$ cat src/rtl/sar_ctrl_pkg.sv
// Shared types and width helpers for the multi-channel SAR controller.
package sar_ctrl_pkg;

    typedef enum logic [1:0] {
        ST_IDLE    = 2'd0,
        ST_SAMPLE  = 2'd1,
        ST_CONVERT = 2'd2,
        ST_DONE    = 2'd3
    } sar_state_t;

    // Mux-select width; a single channel still needs a 1-bit port.
    function automatic int ch_width(input int num_channels);
        return (num_channels > 1) ? $clog2(num_channels) : 1;
    endfunction

    // Counter width able to hold 0..n-1; never narrower than one bit.
    function automatic int cnt_width(input int n);
        return (n > 1) ? $clog2(n) : 1;
    endfunction

endpackage

$ cat src/rtl/sar_trial_engine.sv
// Successive-approximation register: PRECISION MSB-first trials of BIT_CYCLES each,
// cmp decided on the last cycle of every trial.
module sar_trial_engine
    import sar_ctrl_pkg::*;
#(
    parameter int PRECISION  = 10,
    parameter int BIT_CYCLES = 1
) (
    input  logic                 clk,
    input  logic                 rst,
    input  logic                 go,
    input  logic                 cmp,
    output logic [PRECISION-1:0] dac_code,
    output logic [PRECISION-1:0] result,
    output logic                 done
);

    localparam int IW = cnt_width(PRECISION);
    localparam int TW = cnt_width(BIT_CYCLES);
    localparam logic [TW-1:0] T_LAST = TW'(BIT_CYCLES - 1);
    localparam logic [IW-1:0] I_TOP  = IW'(PRECISION - 1);

    logic [PRECISION-1:0] sar_reg;
    logic [IW-1:0]        idx_reg;
    logic [TW-1:0]        timer_reg;
    logic                 active_reg;
    logic [PRECISION-1:0] decided;
    logic                 decide;

    // Current code with the bit under trial replaced by the comparator verdict.
    generate
        for (genvar gi = 0; gi < PRECISION; gi++) begin : g_decide
            assign decided[gi] = (IW'(gi) == idx_reg) ? cmp : sar_reg[gi];
        end
    endgenerate

    assign decide   = active_reg && (timer_reg == T_LAST);
    assign done     = decide && (idx_reg == '0);
    assign result   = decided;
    assign dac_code = sar_reg;

    always_ff @(posedge clk) begin
        if (rst) begin
            sar_reg    <= '0;
            idx_reg    <= '0;
            timer_reg  <= '0;
            active_reg <= 1'b0;
        end else if (go) begin
            sar_reg    <= {1'b1, {(PRECISION-1){1'b0}}};
            idx_reg    <= I_TOP;
            timer_reg  <= '0;
            active_reg <= 1'b1;
        end else if (active_reg) begin
            if (decide) begin
                timer_reg <= '0;
                if (idx_reg == '0) begin
                    // Park the DAC at zero once the last bit is resolved.
                    active_reg <= 1'b0;
                    sar_reg    <= '0;
                end else begin
                    sar_reg <= decided | (PRECISION'(1) << (idx_reg - IW'(1)));
                    idx_reg <= idx_reg - IW'(1);
                end
            end else begin
                timer_reg <= timer_reg + TW'(1);
            end
        end
    end

endmodule

$ cat src/rtl/sar_multichannel_controller.sv
// SAR ADC controller: sample/hold timing, SAR sequencing, round-robin channels.
// Optional build macro SAR_OVERSAMPLE_EN averages 2^OSR_LOG2 conversions per channel slot.
module sar_multichannel_controller
    import sar_ctrl_pkg::*;
#(
    parameter int PRECISION     = 10,
    parameter int NUM_CHANNELS  = 4,
    parameter int SAMPLE_CYCLES = 2,
    parameter int BIT_CYCLES    = 1,
    parameter int OSR_LOG2      = 2
) (
    input  logic                                clk,
    input  logic                                rst,
    input  logic                                start,
    input  logic                                cont,
    input  logic                                cmp,
    output logic                                sample,
    output logic [ch_width(NUM_CHANNELS)-1:0]   ch_sel,
    output logic [PRECISION-1:0]                dac_code,
    output logic                                busy,
    output logic [PRECISION-1:0]                data_out,
    output logic [ch_width(NUM_CHANNELS)-1:0]   data_ch,
    output logic                                data_valid
);

    localparam int CH_W = ch_width(NUM_CHANNELS);
    localparam int SW   = cnt_width(SAMPLE_CYCLES);
    localparam logic [SW-1:0]   S_LAST  = SW'(SAMPLE_CYCLES - 1);
    localparam logic [CH_W-1:0] CH_LAST = CH_W'(NUM_CHANNELS - 1);

    sar_state_t           state_reg;
    logic [SW-1:0]        sample_cnt_reg;
    logic [CH_W-1:0]      ch_ptr_reg;
    logic [CH_W-1:0]      ch_next;
    logic                 go;
    logic                 trial_done;
    logic [PRECISION-1:0] trial_code;

    // The engine loads its first trial on the final sample cycle so CONVERT starts at the MSB.
    assign go      = (state_reg == ST_SAMPLE) && (sample_cnt_reg == S_LAST);
    assign ch_next = (ch_ptr_reg == CH_LAST) ? '0 : ch_ptr_reg + CH_W'(1);

`ifdef SAR_OVERSAMPLE_EN
    localparam int AW = PRECISION + OSR_LOG2;
    localparam int OW = (OSR_LOG2 > 0) ? OSR_LOG2 : 1;
    localparam logic [OW-1:0] OSR_LAST = OW'((1 << OSR_LOG2) - 1);

    logic [AW-1:0] acc_reg;
    logic [AW-1:0] acc_sum;
    logic [OW-1:0] osr_cnt_reg;

    assign acc_sum = acc_reg + AW'(trial_code);
`endif

    sar_trial_engine #(
        .PRECISION  (PRECISION),
        .BIT_CYCLES (BIT_CYCLES)
    ) u_engine (
        .clk      (clk),
        .rst      (rst),
        .go       (go),
        .cmp      (cmp),
        .dac_code (dac_code),
        .result   (trial_code),
        .done     (trial_done)
    );

    always_ff @(posedge clk) begin
        if (rst) begin
            state_reg      <= ST_IDLE;
            sample_cnt_reg <= '0;
            ch_ptr_reg     <= '0;
            sample         <= 1'b0;
            ch_sel         <= '0;
            busy           <= 1'b0;
            data_out       <= '0;
            data_ch        <= '0;
            data_valid     <= 1'b0;
`ifdef SAR_OVERSAMPLE_EN
            acc_reg        <= '0;
            osr_cnt_reg    <= '0;
`endif
        end else begin
            data_valid <= 1'b0;
            case (state_reg)
                ST_IDLE: begin
                    if (start) begin
                        state_reg      <= ST_SAMPLE;
                        sample         <= 1'b1;
                        busy           <= 1'b1;
                        ch_sel         <= ch_ptr_reg;
                        sample_cnt_reg <= '0;
                    end
                end
                ST_SAMPLE: begin
                    if (sample_cnt_reg == S_LAST) begin
                        state_reg <= ST_CONVERT;
                        sample    <= 1'b0;
                    end else begin
                        sample_cnt_reg <= sample_cnt_reg + SW'(1);
                    end
                end
                ST_CONVERT: begin
                    if (trial_done) begin
`ifdef SAR_OVERSAMPLE_EN
                        if (osr_cnt_reg == OSR_LAST) begin
                            state_reg   <= ST_DONE;
                            data_out    <= acc_sum[AW-1:OSR_LOG2];
                            data_ch     <= ch_sel;
                            data_valid  <= 1'b1;
                            ch_ptr_reg  <= ch_next;
                            acc_reg     <= '0;
                            osr_cnt_reg <= '0;
                        end else begin
                            // Resample the same channel without passing through DONE.
                            state_reg      <= ST_SAMPLE;
                            sample         <= 1'b1;
                            sample_cnt_reg <= '0;
                            acc_reg        <= acc_sum;
                            osr_cnt_reg    <= osr_cnt_reg + OW'(1);
                        end
`else
                        state_reg  <= ST_DONE;
                        data_out   <= trial_code;
                        data_ch    <= ch_sel;
                        data_valid <= 1'b1;
                        ch_ptr_reg <= ch_next;
`endif
                    end
                end
                ST_DONE: begin
                    if (cont) begin
                        state_reg      <= ST_SAMPLE;
                        sample         <= 1'b1;
                        ch_sel         <= ch_ptr_reg;
                        sample_cnt_reg <= '0;
                    end else begin
                        state_reg <= ST_IDLE;
                        busy      <= 1'b0;
                    end
                end
                default: state_reg <= ST_IDLE;
            endcase
        end
    end

endmodule

$ cat config.mk
export PLATFORM = ihp-sg13g2
export DESIGN_NAME = sar_multichannel_controller
export DESIGN_NICKNAME = d
export VERILOG_FILES = /design/src/rtl/sar_ctrl_pkg.sv /design/src/rtl/sar_trial_engine.sv /design/src/rtl/sar_multichannel_controller.sv
export SDC_FILE = /design/constraint.sdc
export NUM_CORES = 1
export LEC_CHECK = 0
export BUFFER_PORTS_ARGS = -buffer_cell sg13g2_buf_4
export CAP_MARGIN = 20
export CORE_AREA = 18 18 110 158
export DETAILED_ROUTE_END_ITERATION = 10
export DIE_AREA = 0 0 128 176
export GPL_ROUTABILITY_DRIVEN = 0
export GPL_TIMING_DRIVEN = 0
export PLACE_DENSITY = 0.61
export SLEW_MARGIN = 0
export SYNTH_ARGS = -nofsm -noshare
export SYNTH_HDL_FRONTEND = slang
export SYNTH_SLANG_ARGS = --single-unit
$ cat constraint.sdc
create_clock -name clk -period 1.12 [get_ports clk]
set_input_delay 0.336 -clock clk [delete_from_list [all_inputs] [get_ports clk]]
set_output_delay 0.336 -clock clk [all_outputs]
set_load 0.005 [all_outputs]
==> run_summary.xml, run 1 <==
<?xml version="1.0" encoding="UTF-8"?>
<metrics>
  <group name="run_status">
    <metric name="outcome" unit="">finished, violations left</metric>
    <metric name="violated_checks" unit="">negative setup slack</metric>
  </group>
  <group name="die">
    <metric name="rows" unit="">36</metric>
    <metric name="io-pin-count" unit="">32</metric>
    <metric name="initial_core_utilization" unit="%">29.61</metric>
    <metric name="taps" unit="">0</metric>
    <metric name="core" unit="sq um">12480</metric>
    <metric name="fp.dieH" unit="um">176</metric>
    <metric name="chipWidth" unit="um">128</metric>
    <metric name="die-area" unit="sq um">22530</metric>
  </group>
  <group name="placed_design">
    <metric name="placedCellCount" unit="">314</metric>
    <metric name="preCtsSetupSlack" unit="ns">-0.4114</metric>
    <metric name="dp_area" unit="sq um">4500</metric>
    <metric name="dp_hpwl" unit="mm">6.039</metric>
    <metric name="buffer_ports.inserted" unit="">30</metric>
  </group>
  <group name="grt">
    <metric name="grt_pass1_wl" unit="mm">12.94</metric>
    <metric name="final_global_route_overflow_total" unit="">0</metric>
    <metric name="grt_pass1_vias" unit="">1974</metric>
    <metric name="grtUsageTotal" unit="%">5.313</metric>
    <metric name="antenna_found_initial" unit="">0</metric>
    <metric name="grt_max_degree" unit="">9</metric>
  </group>
  <group name="pwr">
    <metric name="sequentialPowerShare" unit="%">69.9</metric>
    <metric name="power_density" unit="nW/um^2">515.2</metric>
    <metric name="share_comb_of_total_power" unit="%">6.9</metric>
    <metric name="p_sw" unit="uW">435.5</metric>
    <metric name="intPower" unit="uW">2241</metric>
    <metric name="static-leakage-power" unit="uW">0.4821</metric>
    <metric name="total_power" unit="uW">2677</metric>
    <metric name="swShare" unit="%">16.27</metric>
    <metric name="vdd_ir_drop_max" unit="mV">4.341</metric>
    <metric name="clock_power_share" unit="%">23.1</metric>
  </group>
  <group name="timing">
    <metric name="fin_ws" unit="ns">-0.01569</metric>
    <metric name="min_period_over_period" unit="%">101.4</metric>
    <metric name="worst-slew-pin-transition" unit="ns">0.2607</metric>
    <metric name="finClkSkew" unit="ns">0.007065</metric>
    <metric name="grt_setup_unrepaired" unit="">true</metric>
    <metric name="min_tclk_post_route" unit="ns">1.136</metric>
    <metric name="slew_viol_final" unit="">0</metric>
    <metric name="max_freq" unit="MHz">880.5</metric>
    <metric name="final_hold_viol_count" unit="">0</metric>
    <metric name="setup_violations_final" unit="">4</metric>
    <metric name="fanout_violations" unit="">0</metric>
    <metric name="slew_margin_rel" unit="%">89.60</metric>
  </group>
  <group name="drt">
    <metric name="post_drt_via_cell_ratio" unit="">5.700</metric>
    <metric name="drc_errors" unit="">0</metric>
    <metric name="post_drt_antenna_nets" unit="">0</metric>
    <metric name="drt_first_iter_violations" unit="">153</metric>
    <metric name="finalWirelength" unit="mm">8.272</metric>
    <metric name="vias" unit="">1978</metric>
    <metric name="drt-wirelength-per-cell" unit="um">23.84</metric>
    <metric name="drt_pre_antenna_iters" unit="">8</metric>
  </group>
  <group name="synth">
    <metric name="synthCells" unit="">233</metric>
    <metric name="commonest_register_cell_after_synthesis" unit="">sg13g2_dfrbpq_1</metric>
    <metric name="postSynthRegisterBits" unit="">38</metric>
    <metric name="post_synth.cell_area_avg" unit="sq um">15.85</metric>
    <metric name="ys_types" unit="">30</metric>
    <metric name="post_synth_instance_area" unit="sq um">3694</metric>
    <metric name="yosysWarnings" unit="">1</metric>
    <metric name="yosysSeqAreaShare" unit="%">50.40</metric>
  </group>
  <group name="final_layout">
    <metric name="n_fill_cell" unit="">802</metric>
    <metric name="final_cell_count_no_fill" unit="">347</metric>
    <metric name="antenna_cells" unit="">0</metric>
    <metric name="final_nets" unit="">352</metric>
    <metric name="layout-drive-gt1-share" unit="%">32.28</metric>
    <metric name="utilization" unit="%">41.65</metric>
    <metric name="final_area" unit="sq um">5196</metric>
    <metric name="layout_commonest_cell" unit="">sg13g2_buf_4</metric>
    <metric name="layout.cells.most_common_list" unit="">42 x sg13g2_buf_4, 38 x sg13g2_tiehi, 31 x sg13g2_dfrbpq_1, 29 x sg13g2_nor2_1, 25 x sg13g2_buf_1</metric>
    <metric name="flow.area_growth_from_synthesis" unit="%">40.67</metric>
  </group>
  <group name="setup_path">
    <metric name="critical_path.startpoint_type" unit="">register</metric>
    <metric name="setup.worst_path.end_class" unit="">register</metric>
    <metric name="critPathArrivalTime" unit="ns">1.24</metric>
    <metric name="worst-endpoint-required" unit="ns">1.22</metric>
    <metric name="criticalPathCategory" unit="">reg2reg</metric>
    <metric name="worst-path-max-fanout" unit="">8</metric>
  </group>
  <group name="clocking">
    <metric name="cts_htree_levels" unit="">3</metric>
    <metric name="clkSlewWorstSetupHoldPaths" unit="ns">0.04</metric>
    <metric name="cts_tree" unit="">built</metric>
    <metric name="clock-sinks" unit="">38</metric>
    <metric name="clk_path_buf_depth" unit="">2</metric>
    <metric name="tritoncts.num_buffers" unit="">9</metric>
    <metric name="cts-root-buf" unit="">sg13g2_buf_4</metric>
    <metric name="holdBufCountCts" unit="">0</metric>
    <metric name="worstSkewPairLatency" unit="ns">0.23</metric>
  </group>
  <group name="job">
    <metric name="cap_viol_max_count" unit="">0</metric>
  </group>
  <group name="hold_path">
    <metric name="min_path_type" unit="">in2reg</metric>
  </group>
</metrics>
==> area by class of cell <==
type,instances,area [sq um],share of cell area [%]
multi-input combinational,172,1778,34.22
sequential,38,1874,36.07
buffer,13,143.3,2.758
inverter,7,39.92,0.7682
clock buffer,9,130.6,2.514
timing repair buffer,68,943.5,18.16
clock inverter,2,10.89,0.2095
tie,38,275.8,5.307
==> critical path, cell delays in order, from the launching register on <==
cell and delay [ns]:
sg13g2_dfrbpq_2 0.19, sg13g2_or2_1 0.13, sg13g2_buf_8 0.09, sg13g2_buf_1 0.08, sg13g2_nor4_2 0.14, sg13g2_buf_2 0.17, sg13g2_buf_16 0.10, sg13g2_nor2_1 0.04
sg13g2_nor3_2 0.08
==> synthesized netlist by cell type, types with 2 or more instances <==
cell,instances,area [sq um]
sg13g2_a21o_1,2,25.40
sg13g2_a21oi_1,24,217.7
sg13g2_a22oi_1,7,75.94
sg13g2_and2_1,2,18.14
sg13g2_buf_1,8,58.06
sg13g2_buf_2,4,36.29
sg13g2_buf_4,2,29.03
sg13g2_dfrbpq_1,38,1862
sg13g2_inv_1,7,38.10
sg13g2_mux2_1,8,145.2
sg13g2_nand2_1,14,101.6
sg13g2_nand2b_1,14,127.0
sg13g2_nand3_1,8,72.58
sg13g2_nand3b_1,2,25.40
sg13g2_nor2_1,44,319.3
sg13g2_nor2b_1,5,45.36
sg13g2_nor3_1,9,81.65
sg13g2_nor3_2,6,97.98
sg13g2_o21ai_1,17,154.2
sg13g2_or2_1,2,18.14
==> logic make-up (layout without fill, tap and decap cells) <==
group	count (synthesis)	count (layout)	share of synthesized area, %
AND/OR/NAND/NOR	111	111	26.48
multiplexers	8	8	3.930
flip-flops	38	38	50.40
AO/OA/AOI/OAI	51	51	13.21
buffers and inverters	22	99	5.010
XOR/XNOR	2	2	0.7859
other	1	38	0.1965
==> worst paths after layout <==
path              depth (start not counted)                start                 end  slack, ns
setup / recovery                          8  u_engine.idx_reg[3]         data_out[3]      -0.02
hold reg to reg                           1  u_engine.active_reg  u_engine.timer_reg       0.28
setup reg to reg                          8  u_engine.idx_reg[3]         data_out[3]      -0.02
hold / removal                            2                  rst         data_out[1]       0.24
==> repair_timing <==
item | in CTS | in global routing
setup endpoints to repair | 28 | 30
resized for setup | 53 | 28
cloned | 0 | 0
pin swaps | 24 | 26
setup buffers | 17 | 9
==> metal layers <==
layer / global-route usage (%) / routed length (um) / share of wire [%] / vias to the layer above
Metal5: 0 / 6 / 0.073 / -
Metal4: 0.2672 / 530 / 6.4 / 2
Metal3: 6.706 / 3038 / 37 / 76
Metal2: 15.21 / 4697 / 57 / 883
Metal1: - / - / - / 1017
==> stage by stage <==
step	hold slack, ns	setup TNS, ns
after global placement	0.2770	-1.742
after global routing	0.2134	-0.5745
after floorplan	0.2614	0
final	0.2417	-0.03751
after detailed placement	0.2911	-7.944
after CTS	0.2319	-0.2367
==> power groups by stage <==
| stage | clock network, uW | logic (uW) | registers [uW] |
|---|---|---|---|
| after CTS | 643 | 167 | 1870 |
| final | 619 | 185 | 1870 |
| after floorplan | 0 | 98.2 | 1890 |
| after global placement | 0 | 140 | 1890 |
| after global routing | 714 | 205 | 1870 |
| after detailed placement | 0 | 151 | 1890 |
Note: power is estimated with default switching activity, not from simulation.
==> inputs of run 2 (changes only) <==
- CORE_AREA: 18 18 110 158 -> 18 18 90 128
- DIE_AREA: 0 0 128 176 -> 0 0 108 146
- PLACE_DENSITY: 0.61 -> 0.85
==> run 2 against run 1 <==
Via count grew 8.5%. The run still ends with negative setup slack unresolved. Combinational power up 9%. Clock skew grew 0.00079 ns. First-iteration DRC count is 71% higher.
==> run_summary.xml, run 2 (synthesis results as in run 1) <==
<?xml version="1.0" encoding="UTF-8"?>
<metrics>
  <group name="timing">
    <metric name="setup_violations_final" unit="">5</metric>
    <metric name="minimum_hold_slack" unit="ns">0.2489</metric>
    <metric name="finClkSkew" unit="ns">0.007852</metric>
    <metric name="slew_margin_rel" unit="%">88.53</metric>
    <metric name="slew_viol_final" unit="">0</metric>
    <metric name="tns" unit="ns">-0.05843</metric>
    <metric name="fanout_violations" unit="">0</metric>
    <metric name="fin_ws" unit="ns">-0.03479</metric>
    <metric name="worst-slew-pin-transition" unit="ns">0.2875</metric>
    <metric name="final_hold_viol_count" unit="">0</metric>
    <metric name="min_period_over_period" unit="%">103.1</metric>
    <metric name="grt_setup_unrepaired" unit="">true</metric>
    <metric name="min_tclk_post_route" unit="ns">1.155</metric>
    <metric name="max_freq" unit="MHz">866.0</metric>
  </group>
  <group name="clocking">
    <metric name="cts_tree" unit="">built</metric>
    <metric name="holdBufCountCts" unit="">0</metric>
    <metric name="cts_htree_levels" unit="">3</metric>
    <metric name="worstSkewPairLatency" unit="ns">0.23</metric>
    <metric name="clkSlewWorstSetupHoldPaths" unit="ns">0.04</metric>
    <metric name="cts-root-buf" unit="">sg13g2_buf_4</metric>
    <metric name="clk_path_buf_depth" unit="">2</metric>
    <metric name="tritoncts.num_buffers" unit="">9</metric>
    <metric name="clock-sinks" unit="">38</metric>
  </group>
  <group name="setup_path">
    <metric name="setup.worst_path.end_class" unit="">register</metric>
    <metric name="timing.rr.start" unit="">u_engine.timer_reg</metric>
    <metric name="worst-path-max-fanout" unit="">8</metric>
    <metric name="critical_path.startpoint_type" unit="">register</metric>
    <metric name="worst-endpoint-required" unit="ns">1.21</metric>
    <metric name="criticalPathCategory" unit="">reg2reg</metric>
    <metric name="reg2reg_to" unit="">data_out[4]</metric>
    <metric name="reg2reg_slack" unit="ns">-0.03</metric>
    <metric name="r2r_cells" unit="">7</metric>
    <metric name="critPathArrivalTime" unit="ns">1.25</metric>
  </group>
  <group name="hold_path">
    <metric name="worst_hold_path.endpoint" unit="">data_out[1]</metric>
    <metric name="worst_hold_path.num_cells" unit="">2</metric>
    <metric name="launch_instance_of_the_worst_min_delay_path" unit="">rst</metric>
    <metric name="min_path_type" unit="">in2reg</metric>
  </group>
  <group name="die">
    <metric name="initial_core_utilization" unit="%">48.80</metric>
    <metric name="rows" unit="">28</metric>
    <metric name="fp.dieH" unit="um">146</metric>
    <metric name="io-pin-count" unit="">32</metric>
    <metric name="chipWidth" unit="um">108</metric>
    <metric name="taps" unit="">0</metric>
    <metric name="core" unit="sq um">7570</metric>
    <metric name="die-area" unit="sq um">15770</metric>
  </group>
  <group name="job">
    <metric name="cap_viol_max_count" unit="">0</metric>
  </group>
  <group name="drt">
    <metric name="route.layer.metal2.wl" unit="mm">4.726</metric>
    <metric name="finalWirelength" unit="mm">8.814</metric>
    <metric name="vias" unit="">2147</metric>
    <metric name="route.metal3.wl" unit="mm">3.030</metric>
    <metric name="drt_first_iter_violations" unit="">262</metric>
    <metric name="post_drt_antenna_nets" unit="">0</metric>
    <metric name="top_layer" unit="">Metal5</metric>
    <metric name="drc_errors" unit="">0</metric>
    <metric name="metal4_length" unit="mm">1.020</metric>
    <metric name="drt-wirelength-per-cell" unit="um">24.69</metric>
    <metric name="drt_pre_antenna_iters" unit="">4</metric>
    <metric name="post_drt_via_cell_ratio" unit="">6.014</metric>
  </group>
  <group name="grt">
    <metric name="antenna_found_initial" unit="">0</metric>
    <metric name="grt_max_degree" unit="">9</metric>
    <metric name="grtUsageTotal" unit="%">7.525</metric>
    <metric name="grt_pass1_vias" unit="">1960</metric>
    <metric name="grt_pass1_wl" unit="mm">12.86</metric>
    <metric name="final_global_route_overflow_total" unit="">0</metric>
  </group>
  <group name="final_layout">
    <metric name="final_nets" unit="">362</metric>
    <metric name="flow.area_growth_from_synthesis" unit="%">41.55</metric>
    <metric name="final_area" unit="sq um">5229</metric>
    <metric name="layout_commonest_cell" unit="">sg13g2_buf_4</metric>
    <metric name="layout.cells.most_common_list" unit="">44 x sg13g2_buf_4, 38 x sg13g2_tiehi, 37 x sg13g2_buf_1, 34 x sg13g2_nor2_1, 31 x sg13g2_dfrbpq_1</metric>
    <metric name="layout-drive-gt1-share" unit="%">28.29</metric>
    <metric name="final_cell_count_no_fill" unit="">357</metric>
    <metric name="antenna_cells" unit="">0</metric>
  </group>
  <group name="run_status">
    <metric name="outcome" unit="">finished, violations left</metric>
    <metric name="violated_checks" unit="">negative setup slack</metric>
  </group>
  <group name="pwr">
    <metric name="static-leakage-power" unit="uW">0.1895</metric>
    <metric name="power_density" unit="nW/um^2">514.7</metric>
    <metric name="vdd_ir_drop_max" unit="mV">3.115</metric>
  </group>
  <group name="placed_design">
    <metric name="placedCellCount" unit="">314</metric>
    <metric name="dp_area" unit="sq um">4500</metric>
    <metric name="buffer_ports.inserted" unit="">30</metric>
    <metric name="dp_hpwl" unit="mm">5.570</metric>
  </group>
</metrics>
## run 2: cell types whose count changed in the layout (fill, tap and decap cells not counted), sizes merged
cell,before,now
buf,90,100
## run 2: worst max-delay path by stage
stage | start | end | cells past startpoint
after floorplan | u_engine.idx_reg[2] | data_out[3] | 6
after CTS | u_engine.idx_reg[2] | data_out[4] | 9
final | u_engine.timer_reg | data_out[4] | 7
after global routing | u_engine.idx_reg[3] | data_out[9] | 6
after global placement | u_engine.idx_reg[2] | data_out[2] | 7
after detailed placement | u_engine.idx_reg[2] | data_out[5] | 8
## run 2: through the flow
stage	setup WS (ns)	util (%)	power [uW]
2_1_floorplan	0.05344	-	1986
3_3_place_gp	-0.08064	58.10	2026
5_1_grt	-0.09655	69.08	2779
6_report	-0.03479	69.08	2692
4_1_cts	-0.008813	65.94	2659
3_5_place_dp	-0.3643	59.44	2039
## run 2: worst max-delay path, stage by stage, from the launching register on
cell and delay [ns]:
sg13g2_dfrbpq_2 0.20, sg13g2_nand2b_2 0.13, sg13g2_buf_8 0.09, sg13g2_nor4_2 0.20, sg13g2_buf_4 0.18, sg13g2_buf_16 0.08, sg13g2_o21ai_1 0.07, sg13g2_nor2_1 0.08
## run 2: metal layers
layer	vias to the layer above	track usage [%]
Metal5	-	0
Metal4	5	0.6107
Metal3	158	8.550
Metal2	952	23.18
Metal1	1032	-
## run 2: repair_timing
item,in CTS,in global routing
pin swaps,14,22
resized for setup,35,33
setup endpoints to repair,28,30
hold endpoints to repair,0,0
setup buffers,20,16
## run 2: cell type report
cell class	instances	area (sq um)
Buffer	12	117.9
Clock buffer	9	130.6
Clock inverter	2	10.89
Fill cell	338	2341
Inverter	7	38.10
Multi-Input combinational cell	172	1747
Sequential cell	38	1874
Tie cell	38	275.8
Timing Repair Buffer	79	1034
## run 2: power by group
part	internal (uW)	switching [uW]
clock	300	316
combinational	90.2	112
sequential	1860	13.6
==> inputs of run 3 (changes only) <==
- CORE_AREA: 18 18 90 128 -> 20 20 92 130
- DIE_AREA: 0 0 108 146 -> 0 0 112 150
- PLACE_DENSITY: 0.85 -> 0.83
- clock period: 1.12 -> 1.2 ns (I/O delays scaled with it)
==> run 3 against run 2 <==
The run now ends clean. Count of clock-buffer cells in the layout stayed put. Sequential power fell by 7%. Clock power decreased by 6.2%. Core utilization is 3.6 points lower. Worst setup slack better by 0.057 ns. Register-to-register slack better by 0.06 ns. Total power is 8.0% lower.
==> run_summary.xml, run 3 (synthesis results as in run 1) <==
<?xml version="1.0" encoding="UTF-8"?>
<metrics>
  <group name="drt">
    <metric name="post_drt_antenna_nets" unit="">0</metric>
    <metric name="finalWirelength" unit="mm">8.047</metric>
    <metric name="drt_pre_antenna_iters" unit="">4</metric>
    <metric name="drc_errors" unit="">0</metric>
    <metric name="drt_first_iter_violations" unit="">133</metric>
    <metric name="drt-wirelength-per-cell" unit="um">23.53</metric>
    <metric name="vias" unit="">1980</metric>
    <metric name="post_drt_via_cell_ratio" unit="">5.789</metric>
  </group>
  <group name="timing">
    <metric name="slew_viol_final" unit="">0</metric>
    <metric name="final_hold_viol_count" unit="">0</metric>
    <metric name="min_tclk_post_route" unit="ns">1.178</metric>
    <metric name="setup_violations_final" unit="">0</metric>
    <metric name="max_freq" unit="MHz">848.8</metric>
    <metric name="fanout_violations" unit="">0</metric>
    <metric name="finClkSkew" unit="ns">0.009613</metric>
    <metric name="slew_margin_rel" unit="%">89.41</metric>
    <metric name="worst-slew-pin-transition" unit="ns">0.2654</metric>
    <metric name="min_period_over_period" unit="%">98.17</metric>
  </group>
  <group name="grt">
    <metric name="grt_pass1_wl" unit="mm">12.17</metric>
    <metric name="antenna_found_initial" unit="">0</metric>
    <metric name="grt_pass1_vias" unit="">1867</metric>
    <metric name="grtUsageTotal" unit="%">6.845</metric>
    <metric name="final_global_route_overflow_total" unit="">0</metric>
    <metric name="grt_max_degree" unit="">9</metric>
  </group>
  <group name="pwr">
    <metric name="vdd_ir_drop_max" unit="mV">4.785</metric>
    <metric name="total_power" unit="uW">2477</metric>
    <metric name="static-leakage-power" unit="uW">0.1904</metric>
    <metric name="power_density" unit="nW/um^2">499.5</metric>
  </group>
  <group name="final_layout">
    <metric name="layout_commonest_cell" unit="">sg13g2_buf_4</metric>
    <metric name="antenna_cells" unit="">0</metric>
    <metric name="flow.area_growth_from_synthesis" unit="%">34.23</metric>
    <metric name="final_nets" unit="">347</metric>
    <metric name="final_cell_count_no_fill" unit="">342</metric>
    <metric name="layout-drive-gt1-share" unit="%">26.61</metric>
    <metric name="layout.cells.most_common_list" unit="">42 x sg13g2_buf_4, 38 x sg13g2_tiehi, 36 x sg13g2_nor2_1, 36 x sg13g2_dfrbpq_1, 25 x sg13g2_buf_1</metric>
  </group>
  <group name="clocking">
    <metric name="worstSkewPairLatency" unit="ns">0.23</metric>
    <metric name="tritoncts.num_buffers" unit="">9</metric>
    <metric name="clock-sinks" unit="">38</metric>
    <metric name="cts_tree" unit="">built</metric>
    <metric name="cts-root-buf" unit="">sg13g2_buf_4</metric>
    <metric name="cts_htree_levels" unit="">3</metric>
    <metric name="clkSlewWorstSetupHoldPaths" unit="ns">0.05</metric>
    <metric name="clk_path_buf_depth" unit="">2</metric>
  </group>
  <group name="die">
    <metric name="io-pin-count" unit="">32</metric>
    <metric name="rows" unit="">28</metric>
    <metric name="taps" unit="">0</metric>
    <metric name="chipWidth" unit="um">112</metric>
    <metric name="die-area" unit="sq um">16800</metric>
    <metric name="initial_core_utilization" unit="%">48.80</metric>
    <metric name="core" unit="sq um">7570</metric>
    <metric name="fp.dieH" unit="um">150</metric>
  </group>
  <group name="placed_design">
    <metric name="buffer_ports.inserted" unit="">30</metric>
    <metric name="placedCellCount" unit="">314</metric>
    <metric name="dp_hpwl" unit="mm">6.045</metric>
  </group>
  <group name="run_status">
    <metric name="outcome" unit="">completed</metric>
  </group>
  <group name="setup_path">
    <metric name="critical_path.startpoint_type" unit="">register</metric>
    <metric name="worst-endpoint-required" unit="ns">1.31</metric>
    <metric name="criticalPathCategory" unit="">reg2reg</metric>
    <metric name="setup.worst_path.end_class" unit="">register</metric>
    <metric name="critPathArrivalTime" unit="ns">1.29</metric>
    <metric name="worst-path-max-fanout" unit="">6</metric>
  </group>
  <group name="job">
    <metric name="cap_viol_max_count" unit="">0</metric>
  </group>
  <group name="hold_path">
    <metric name="min_path_type" unit="">in2reg</metric>
  </group>
</metrics>
==> run 3: changes by cell type in the layout (fill, tap and decap cells not counted), moves of 2 or more <==
cell,delta
sg13g2_dfrbpq_1,+5
sg13g2_buf_2,+5
sg13g2_buf_8,-4
sg13g2_buf_16,-2
sg13g2_nor2_2,-2
sg13g2_dfrbpq_2,-5
sg13g2_buf_4,-2
sg13g2_nor2_1,+2
sg13g2_buf_1,-12
==> run 3: per-stage QoR <==
| stage | cell area (sq um) | hold slack, ns | setup WS, ns | util (%) | TNS (ns) |
|---|---|---|---|---|---|
| final | 4959 | 0.2697 | 0.02190 | 65.51 | 0 |
| after global routing | 4959 | 0.2516 | -0.02036 | 65.51 | -0.1051 |
| after CTS | 4768 | 0.2614 | 0.005743 | 62.99 | 0 |
| after detailed placement | 4500 | 0.2883 | -0.2958 | 59.44 | -4.110 |
| after global placement | 4398 | 0.2727 | -0.02405 | 58.10 | -0.1168 |
| after floorplan | 3963 | 0.2614 | 0.1334 | - | 0 |
==> run 3: path summary, 6_finish.rpt <==
| kind | start | end | slack, ns | cells after the start |
|---|---|---|---|---|
| worst max-delay path | u_engine.idx_reg[2] | u_engine.dac_code[1] | 0.02 | 8 |
| worst min-delay path | rst | data_out[1] | 0.27 | 2 |
| worst max register to register | u_engine.idx_reg[2] | u_engine.dac_code[1] | 0.02 | 8 |
| worst min register to register | data_ch[0] | data_ch[0] | 0.31 | 2 |
==> run 3: worst max-delay path: stages, from the launching register on <==
cell and delay [ns]:
sg13g2_dfrbpq_2 0.20, sg13g2_buf_8 0.08, sg13g2_or2_1 0.12, sg13g2_buf_8 0.09, sg13g2_buf_1 0.09, sg13g2_nor2_1 0.09, sg13g2_mux2_1 0.20, sg13g2_a221oi_1 0.14
sg13g2_nor2_1 0.05
==> run 3: layout make-up <==
| class | count | area [sq um] |
|---|---|---|
| multi-input combinational | 172 | 1742 |
| buffer | 14 | 148.8 |
| fill | 398 | 2611 |
| sequential | 38 | 1865 |
| inverter | 7 | 38.10 |
| clock inverter | 2 | 10.89 |
| tie | 38 | 275.8 |
| clock buffer | 9 | 130.6 |
| timing repair buffer | 62 | 747.5 |
==> run 3: timing repair <==
item | 4_1_cts | 5_1_grt
pin swaps | 3 | 9
gates resized for setup | 16 | 30
setup buffers | 9 | 11
endpoints found under the setup margin | 26 | 23
hold buffers | 0 | 0
==> run 3: routing by layer <==
layer	wire length (um)	track usage [%]	up-vias
Metal4	560	0.3238	6
Metal2	4716	20.64	863
Metal3	2755	8.230	107
Metal1	-	-	1004
Metal5	14	0	-
==> run 3: report_power, final <==
group | switching, uW | internal [uW]
sequential | 10.9 | 1730
combinational | 91.8 | 63.3
clock | 298 | 280
total | 401 | 2080
